### src/rtl/acc_write_arbiter.sv
// Write-port arbiter for the two 16-bit accumulators (ACC_A, ACC_B).
// Three requesters get independent round-robin arbitration per destination; all outputs are registered.
module acc_write_arbiter #(
  parameter int unsigned WIDTH   = 16,
  parameter int unsigned NUM_REQ = 3
) (
  input  logic               CLK,
  input  logic               RST,
  input  logic [NUM_REQ-1:0] req,
  input  logic [NUM_REQ-1:0] dest,
  input  logic [WIDTH-1:0]   data0,
  input  logic [WIDTH-1:0]   data1,
  input  logic [WIDTH-1:0]   data2,
  output logic [NUM_REQ-1:0] gnt,
  output logic               write_signal_a,
  output logic [WIDTH-1:0]   input_value_a,
  output logic               write_signal_b,
  output logic [WIDTH-1:0]   input_value_b
);

  localparam int unsigned PTR_W = 2;

  logic [NUM_REQ-1:0] r_gnt;
  logic               r_wr_a;
  logic               r_wr_b;
  logic [WIDTH-1:0]   r_val_a;
  logic [WIDTH-1:0]   r_val_b;
  logic [PTR_W-1:0]   r_ptr_a;
  logic [PTR_W-1:0]   r_ptr_b;

  logic [NUM_REQ-1:0] w_elig_a;
  logic [NUM_REQ-1:0] w_elig_b;
  logic [NUM_REQ-1:0] w_win_a;
  logic [NUM_REQ-1:0] w_win_b;
  logic [WIDTH-1:0]   w_data_a;
  logic [WIDTH-1:0]   w_data_b;
  logic [PTR_W-1:0]   w_ptr_a_nxt;
  logic [PTR_W-1:0]   w_ptr_b_nxt;

  // First eligible requester scanning ptr, ptr+1, ptr+2 (mod 3); one-hot result.
  function automatic logic [NUM_REQ-1:0] rr_pick(input logic [NUM_REQ-1:0] elig,
                                                  input logic [PTR_W-1:0]   ptr);
    logic [2:0] s;
    logic       found;
    rr_pick = '0;
    found   = 1'b0;
    for (int k = 0; k < 3; k++) begin
      s = 3'(ptr) + 3'(k);
      if (s >= 3'd3) s = s - 3'd3;
      if (!found && elig[s[1:0]]) begin
        rr_pick[s[1:0]] = 1'b1;
        found           = 1'b1;
      end
    end
  endfunction

  // Pointer moves to the requester just after the winner.
  function automatic logic [PTR_W-1:0] ptr_after(input logic [NUM_REQ-1:0] win);
    ptr_after = '0;
    if (win[0]) ptr_after = PTR_W'(1);
    if (win[1]) ptr_after = PTR_W'(2);
    if (win[2]) ptr_after = PTR_W'(0);
  endfunction

  function automatic logic [WIDTH-1:0] sel_data(input logic [NUM_REQ-1:0] win,
                                                input logic [WIDTH-1:0]   d0,
                                                input logic [WIDTH-1:0]   d1,
                                                input logic [WIDTH-1:0]   d2);
    sel_data = '0;
    if (win[0]) sel_data = d0;
    if (win[1]) sel_data = d1;
    if (win[2]) sel_data = d2;
  endfunction

  // A requester whose grant is currently showing is masked to prevent a double grant.
  always_comb begin
    w_elig_a    = req & ~dest & ~r_gnt;
    w_elig_b    = req &  dest & ~r_gnt;
    w_win_a     = rr_pick(w_elig_a, r_ptr_a);
    w_win_b     = rr_pick(w_elig_b, r_ptr_b);
    w_data_a    = sel_data(w_win_a, data0, data1, data2);
    w_data_b    = sel_data(w_win_b, data0, data1, data2);
    w_ptr_a_nxt = ptr_after(w_win_a);
    w_ptr_b_nxt = ptr_after(w_win_b);
  end

  always_ff @(posedge CLK) begin
    if (RST) begin
      r_gnt   <= '0;
      r_wr_a  <= 1'b0;
      r_wr_b  <= 1'b0;
      r_val_a <= '0;
      r_val_b <= '0;
      r_ptr_a <= '0;
      r_ptr_b <= '0;
    end else begin
      r_gnt  <= w_win_a | w_win_b;
      r_wr_a <= |w_win_a;
      r_wr_b <= |w_win_b;
      // Data and pointer hold when a destination has no winner.
      if (|w_win_a) begin
        r_val_a <= w_data_a;
        r_ptr_a <= w_ptr_a_nxt;
      end
      if (|w_win_b) begin
        r_val_b <= w_data_b;
        r_ptr_b <= w_ptr_b_nxt;
      end
    end
  end

  assign gnt            = r_gnt;
  assign write_signal_a = r_wr_a;
  assign input_value_a  = r_val_a;
  assign write_signal_b = r_wr_b;
  assign input_value_b  = r_val_b;

endmodule

### config.mk
export PLATFORM = asap7
export DESIGN_NAME = acc_write_arbiter
export DESIGN_NICKNAME = d
export VERILOG_FILES = /design/src/rtl/acc_write_arbiter.sv
export SDC_FILE = /design/constraint.sdc
export NUM_CORES = 1
export LEC_CHECK = 0
export BUFFER_PORTS_ARGS = -buffer_cell BUFx3_ASAP7_75t_R
export CORE_UTILIZATION = 30
export CORNER = BC
export DETAILED_ROUTE_END_ITERATION = 10
export PLACE_DENSITY = 0.55
export SKIP_LAST_GASP = 1
export SYNTH_ARGS = -nofsm -noshare
export SYNTH_HDL_FRONTEND = slang
export SYNTH_SLANG_ARGS = --single-unit
### constraint.sdc
# times in ps, capacitances in fF
create_clock -name CLK -period 290 [get_ports CLK]
set_clock_uncertainty 20 [all_clocks]
set_input_delay 58 -clock CLK [delete_from_list [all_inputs] [get_ports CLK]]
set_output_delay 58 -clock CLK [all_outputs]
set_load 2 [all_outputs]
After elaboration in Yosys (flattened, before gate mapping) --
Cells that the tools add are included.
Storage, ports and cells: word-level logic and storage cells 114, register bits after elaboration 41, memory bits (read-only) 0, output and inout bits 37, latch bits 0, memory bits (writable) 0, input bits 56, memories kept 0
Cells by class: bitwise logic cells 11, eq/ne operators 0, add/sub/neg operators 10, shifts and indexed selects 0, $lt $le $gt $ge 18, reductions and logical operators 16, $mul 0, divide/modulo/power cells 0, muxes and demuxes 52
Operator list (number):
- $mux W16 | 6
- $mux W2 | 10
- $lt A2 B3 Y1 const B | 6
- $mux W1 | 18
- $mux W3 | 6
- $or A3 B3 Y3 | 5
- $and A3 B3 Y3 | 4
- $bmux W1 S2 | 6
- $demux W1 S2 | 6
- $ge A2 B1 Y1 const B | 6
- $ge A3 B2 Y1 const B | 4
- $sub A2 B2 Y2 const B | 6
- $logic_and A1 B1 Y1 | 10
- $add A2 B1 Y3 const B | 2
- $add A2 B2 Y3 const B | 2
- $not A3 Y3 | 2
- $reduce_or A3 Y1 | 2
- $ge A2 B2 Y1 const B | 2
- $logic_not A1 Y1 | 4

Depth between registers and ports, before layout --
Gate-level depths: netlist (run 1).
depth after elaboration 15, mapped depth 7, depth with buffers taken out 5

Least setup slack after synthesis (run 1) --
Ideal clock, no wire load.
path type input -> register, start input port dest[1], end register r_val_b[0] (netlist: input_value_b[0]), data required time 262.9 ps, library setup time 7.1 ps, path buffers 2, arrival time 206.3 ps, path slack 56.6 ps, stages 7, cell sequence BUFx4f > AND3x2 > OR2x6 > AOI211x1 > BUFx6f > AO32x1 > AO21x2
On the way: longest elaborated chain between the ends 14, elaborated cells on any way between the ends 23, classes of those cells mux: 14; bitwise: 4; reduce/logical: 5
RTL lines:
- from (decl) | RTL line 10 | input logic [NUM_REQ-1:0] dest,
- $and A3 B3 Y3 * (2 in series) | RTL line 78 | w_elig_b = req & dest & ~r_gnt;
- $bmux W1 S2 | RTL line 50 | if (!found && elig[s[1:0]]) begin
- $mux W1 (not written as such) | RTL line 50
- $mux W1 | RTL line 50
- $logic_not A1 Y1 | RTL line 50
- $logic_and A1 B1 Y1 | RTL line 50
- $mux W1 | RTL line 50
- $logic_not A1 Y1 | RTL line 50
- $logic_and A1 B1 Y1 | RTL line 50
- $mux W3 * | RTL line 50
- $mux W16 | RTL line 70 | if (win[0]) sel_data = d0;
- $mux W16 | RTL line 71 | if (win[1]) sel_data = d1;
- $mux W16 | RTL line 72 | if (win[2]) sel_data = d2;
- to (signal assigned) | RTL line 106 | r_val_b <= w_data_b;
- to (decl) | RTL line 27 | logic [WIDTH-1:0] r_val_b;
Mark *: on every way between the ends. The rest lies on a longest branch, timed or not. The select of a mux whose other input is x is not followed. A chain may end at the register's enable or synchronous reset.

Worst setup path after layout (run 1) --
start register r_gnt[2] (netlist: gnt[2]), end register r_val_b[4] (netlist: input_value_b[4])
On the way: longest elaborated chain between the ends 14, elaborated cells on any way between the ends 23, classes of those cells mux: 14; bitwise: 4; reduce/logical: 5
RTL lines:
- from (decl) | RTL line 23 | logic [NUM_REQ-1:0] r_gnt;
- from (signal assigned) | RTL line 97 | r_gnt <= w_win_a | w_win_b;
- $not A3 Y3 * | RTL line 78
- $and A3 B3 Y3 * | RTL line 78
- $bmux W1 S2 | RTL line 50
- $mux W1 (not written as such) | RTL line 50
- $mux W1 | RTL line 50
- $logic_not A1 Y1 | RTL line 50
- $logic_and A1 B1 Y1 | RTL line 50
- $mux W1 | RTL line 50
- $logic_not A1 Y1 | RTL line 50
- $logic_and A1 B1 Y1 | RTL line 50
- $mux W3 * | RTL line 50
- $mux W16 | RTL line 70
- $mux W16 | RTL line 71
- $mux W16 | RTL line 72
Marks and branches as above.

==> flow_summary.yaml, run 1 <==
power_and_ir_drop:
  powerDensity_mw_per_mm2: 13500
  p_switching_w: 0.000168
  vdd_drop_max_uv: 3220
  power_frac_seq: 0.429
  p_clk_frac: 0.275
  power_switching_share: 0.294
  combPwrFrac: 0.296
  p_int_w: 0.000405
  leakagePower_nw: 26.9
  power_w: 0.000574
clocking:
  cts-root-buf: "BUFx2"
  ctsResizeCount: 0
  cts_inserted_buffers: 5
  insertion_delay_ps: 41
  postCtsSetupRepairBufs: 0
  cts_hold_buf: 0
  cts_max_level: 2
  clockBufferDepth: 2
  clock-sinks: 41
  cts_tree: "done"
  path_clk_slew_ps: 29
timing:
  finalHoldViolations: 0
  slew_headroom: 0.700
  finalSetupTns_ps: 0
  fin_crit_ps: 234
  fin_crit_sh: 0.807
  worst_pin_slew_ps: 96.0
  rsz0062_at_grt: "no"
  drv_slew: 0
  finalSetupViolCount: 0
  fin_ws_ps: 55.9
  fmax_mhz: 4270
die:
  die_area_um2: 153
  die_h_um: 12.4
  std_cell_rows: 38
  core_area_um2: 106
  ios: 93
  die_w_um: 12.4
  start_util: 0.306
yosys:
  synth_nets: 313
  ys_async_sr_fraction: 0
  yosysTopAreaCell: "DFFHQNx1"
  yosys-top-cells-area: "DFFHQNx1, AO32x1, AO21x1"
  synth_commonest_cells: "AO32x1, INVx1, DFFHQNx1, AO21x1, BUFx2"
  yosysMostFrequentCell: "AO32x1"
  synth_top_area_frac: 0.369
  synth.cell_area_um2: 32.4
  yosysWarningCount: 1
  synth.avg_cell_area_um2: 0.126
  synth_ff_type: "DFFHQNx1"
  synth_cells: 257
  yosysSeqAreaShare: 0.369
  yosys_register_bits: 41
  synth.distinct_cells: 34
worst_setup_path:
  cp_max_fo: 16
  worstPathRequired_ps: 312
  end_kind: "flop"
  reg2reg_depth: 6
  start_kind: "flop"
  cp.depth: 6
  r2r_slack_ps: 56
  critical-path-top-delay-family: "simple AND/OR/NAND/NOR gates"
  slowest_delay_ps: 51
  critPathArrivalTime_ps: 256
  crit_chain: "AND3x1 -> BUFx3 -> OR3x1 -> NOR2x1 -> AO32x1 -> AO21x2"
  cpMaxStageDelayCell: "DFFHQNx1"
  crit_buf_inv: 1
  path_class: "flop to flop"
route:
  via_count: 2962
  drc: 0
  dr.pass1.iters: 3
  drtIter0Drc: 138
  routed_wirelength_um: 950
  wl_per_cell_um: 2.27
  viasPerCell: 7.07
  antenna_left: 0
final_layout:
  utilization: 0.401
  drive_gt1_frac: 0.429
  nFillCells: 584
  regArea_um2: 12.0
  antenna_cells: 0
  nets: 398
  flow.area_growth_from_synthesis_pct: 31.2
  multiInputGateArea_um2: 16.6
global_routing:
  grt_pass1_vias: 2856
  grt_max_degree: 21
  grt_usage: 0.0744
  grt.overflow.total: 0
  grt_first_pass_wirelength_mm: 1.44
job:
  drv_cap: 0
placement:
  dp_hpwl_um: 687
  numPortBuffers: 92
  place_ws_ps: 32.8
  gp_congestion: 0.534
worst_hold_path:
  holdPathStages: 3
  hp-class: "input pin to flop"
status:
  status: "complete, no violations"
## power groups by stage
| stage | registers (W) | clock network, W | logic (W) |
|---|---|---|---|
| after floorplan | 0.000253 | 0 | 0.000111 |
| after global placement | 0.000254 | 0 | 0.000170 |
| after detailed placement | 0.000254 | 0 | 0.000170 |
| after CTS | 0.000246 | 0.000160 | 0.000171 |
| after global routing | 0.000247 | 0.000165 | 0.000178 |
| final | 0.000246 | 0.000158 | 0.000170 |
## cell usage in the layout (no fill, tap or decap), drive strengths merged, types with 2 or more instances in the layout
cell and instances:
AOI221 2, AND3 12, AO32 51, OA21 4
INV 46, OR2 3, NAND2 5, OR3 3
AO222 7, AND2 10, BUF 106, AO21 31
AO22 4, NOR2 7, DFFHQN 41, OA33 2
## layer usage
metal / GRT usage / vias up / wire (µm)
M3: 0.149 / 203 / 442
M6: 0 / 0 / 0
M7: 0 / - / 0
M5: 0.0261 / 0 / 50
M2: 0.162 / 1561 / 359
M4: 0.0268 / 58 / 98
M1: - / 1140 / -
## cells by family after synthesis
family	Yosys count	share of synthesized area
flip-flops	41	0.369
AND/OR/NAND/NOR	41	0.118
adder cells (fa/ha/maj)	1	0.00405
AO/OA/AOI/OAI	106	0.381
buffers and inverters	66	0.118
XOR/XNOR	2	0.00991
## state kept, by name (all words and copies together), names as in the netlist
name,flops
input_value_a,16
input_value_b,16
gnt,3
r_ptr_a,2
r_ptr_b,2
write_signal_a,1
write_signal_b,1
## area by class of cell
class,instances,share of cell area
flip-flops and latches,41,0.282
well taps,76,0.0522
repair buffers,99,0.205
clock buffers,7,0.0216
clock inverters,1,0.00172
inverters,45,0.0467
multi-input cells,150,0.391
## worst paths after layout
kind | from | endpoint
worst max-delay path | gnt[2]$_SDFF_PP0_ | input_value_b[4]$_SDFFE_PP0P_
worst min-delay path | data0[12] | input_value_b[12]$_SDFFE_PP0P_
worst max register to register | gnt[2]$_SDFF_PP0_ | input_value_b[4]$_SDFFE_PP0P_
worst min register to register | input_value_a[6]$_SDFFE_PP0P_ | input_value_a[6]$_SDFFE_PP0P_
## tightest hold or removal path, cell delays in order
cell and delay, ps:
BUFx3 10, AND3x1 10, AO21x1 12
## stage by stage
stage | hold WS [ps] | area [µm²] | cells
floorplan | 30.0 | 32.4 | 257
global placement | 25.4 | 41.5 | 411
detailed placement | 25.8 | 41.5 | 411
CTS | 14.8 | 42.5 | 419
global route | 13.7 | 42.5 | 419
finish | 15.6 | 42.5 | 419
Note: power is estimated with default switching activity, not from simulation.
==> run 2, diff against run 1 <==
==> constraint.sdc (replaced) <==
# times in ps, capacitances in fF
create_clock -name CLK -period 235 [get_ports CLK]
set_clock_uncertainty 20 [all_clocks]
set_input_delay 47 -clock CLK [delete_from_list [all_inputs] [get_ports CLK]]
set_output_delay 47 -clock CLK [all_outputs]
set_load 2 [all_outputs]
==> run 2 against run 1 <==
  * Register-to-register slack worse by 37 ps
  * Clock-buffer cell count stayed put
  * Design area is 0.89% higher
  * Combinational power is 26% higher
  * Via count is 3.2% higher
  * Critical path type unchanged
  * Non-clock buffer count is 7 higher
  * Global-route usage hardly changed
  * Die area stayed put
  * Sequential power is 24% higher
  * Worst setup slack worse by 37 ps
  * Sequential share of layout area is 0.25 points lower
  * Wire length is 0.95% higher
==> flow_summary.yaml, run 2 (synthesis results as in run 1) <==
clocking:
  clock-sinks: 41
  cts_tree: "done"
  cts_inserted_buffers: 5
  insertion_delay_ps: 41
  ctsResizeCount: 0
  path_clk_slew_ps: 31
  clockBufferDepth: 2
  cts-root-buf: "BUFx2"
  cts_hold_buf: 0
  cts_max_level: 2
  postCtsSetupRepairBufs: 0
worst_hold_path:
  hp-class: "input pin to flop"
  holdPathStages: 3
final_layout:
  final_cell_mix: "BUFx3, AO32x1, INVx1"
  fin_area_um2: 42.8
  flow.area_growth_from_synthesis_pct: 32.3
  mostFrequentLayoutCell: "BUFx3"
  nFillCells: 567
  drive_gt1_frac: 0.440
  antenna_cells: 0
  nets: 405
worst_setup_path:
  r2r_end: "input_value_b[4]$_SDFFE_PP0P_"
  reg2reg_depth: 6
  path_class: "flop to flop"
  end_kind: "flop"
  critPathArrivalTime_ps: 238
  worstPathRequired_ps: 257
  r2r_slack_ps: 19
  cp_max_fo: 14
  r2r_start: "gnt[2]$_SDFF_PP0_"
  endpoint: "input_value_b[4]$_SDFFE_PP0P_"
  start_kind: "flop"
  startpoint: "gnt[2]$_SDFF_PP0_"
timing:
  drv_slew: 0
  fin_crit_ps: 216
  rsz0062_at_grt: "no"
  whs_ps: 4.39
  finalSetupViolCount: 0
  fin_crit_sh: 0.921
  slew_headroom: 0.821
  worst_pin_slew_ps: 57.3
  fmax_mhz: 4620
  finalHoldViolations: 0
  finalSetupTns_ps: 0
power_and_ir_drop:
  powerDensity_mw_per_mm2: 16000
  leakagePower_nw: 27.1
  vdd_drop_max_uv: 3840
status:
  status: "complete, no violations"
placement:
  dp_hpwl_um: 713
  numPortBuffers: 92
  gp_congestion: 0.540
  place_area_um2: 42.0
route:
  wl_per_cell_um: 2.25
  wl_m2_um: 357
  via_count: 3057
  antenna_left: 0
  drtIter0Drc: 107
  routed_wirelength_um: 959
  dr.pass1.iters: 4
  wl_m3_um: 441
  viasPerCell: 7.18
  drc: 0
  wl_m4_um: 116
die:
  core_area_um2: 106
  std_cell_rows: 38
  die_area_um2: 153
  die_h_um: 12.4
  die_w_um: 12.4
  ios: 93
  start_util: 0.306
global_routing:
  grt.overflow.total: 0
  grt_max_degree: 26
  grt_first_pass_wirelength_mm: 1.44
  grt_pass1_vias: 2816
  grt_usage: 0.0745
job:
  drv_cap: 0
[run 2: changes by cell type in the layout (fill, tap and decap cells not counted), sizes merged]
cell | before | now
BUF | 106 | 113
[run 2: per-stage QoR]
stage / std cells / total power [W] / util / setup WS (ps)
global placement: 418 / 0.000528 / 0.397 / 6.01
global route: 426 / 0.000705 / 0.405 / 11.6
floorplan: 257 / 0.000449 / - / 12.6
detailed placement: 418 / 0.000528 / 0.397 / 4.48
CTS: 426 / 0.000688 / 0.405 / 19.0
finish: 426 / 0.000686 / 0.405 / 18.5
[run 2: cell type report]
| cell class | count | area (µm²) | area share |
|---|---|---|---|
| clock buffers | 7 | 0.714 | 0.0167 |
| clock inverters | 1 | 0.102 | 0.00238 |
| inverters | 45 | 1.98 | 0.0463 |
| multi-input cells | 150 | 16.6 | 0.387 |
| flip-flops and latches | 41 | 12.0 | 0.279 |
| well taps | 76 | 2.22 | 0.0517 |
| repair buffers | 106 | 9.27 | 0.216 |
[run 2: worst min-delay path by stage]
stage,start,endpoint,slack [ps]
floorplan,input_value_a[11]$_SDFFE_PP0P_,input_value_a[11]$_SDFFE_PP0P_,30
global placement,input_value_a[5]$_SDFFE_PP0P_,input_value_a[5]$_SDFFE_PP0P_,25
detailed placement,input_value_a[11]$_SDFFE_PP0P_,input_value_a[11]$_SDFFE_PP0P_,26
CTS,data0[3],input_value_b[3]$_SDFFE_PP0P_,3
global route,data0[3],input_value_b[3]$_SDFFE_PP0P_,2
finish,data0[9],input_value_b[9]$_SDFFE_PP0P_,4
[run 2: power by group]
| group | switching, W | leakage, nW | internal, W |
|---|---|---|---|
| registers | 0.00000976 | 6.67 | 0.000294 |
| logic | 0.000103 | 19.8 | 0.000111 |
| clock network | 0.0000965 | 0.614 | 0.0000720 |
[run 2: critical path, stage by stage (launching register included)]
cell and delay [ps]:
DFFHQNx1 50, AND3x1 37, OR2x6 24, AOI211x1 15, BUFx3 25, AO32x1 26, AO21x2 18
[run 2: routing by layer]
layer	GRT usage	up-vias	part of all wire
M5	0.0207	2	0.045
M6	0	0	0
M3	0.145	245	0.46
M2	0.168	1598	0.37
M4	0.0321	58	0.12
M1	-	1154	-
M7	0	-	0
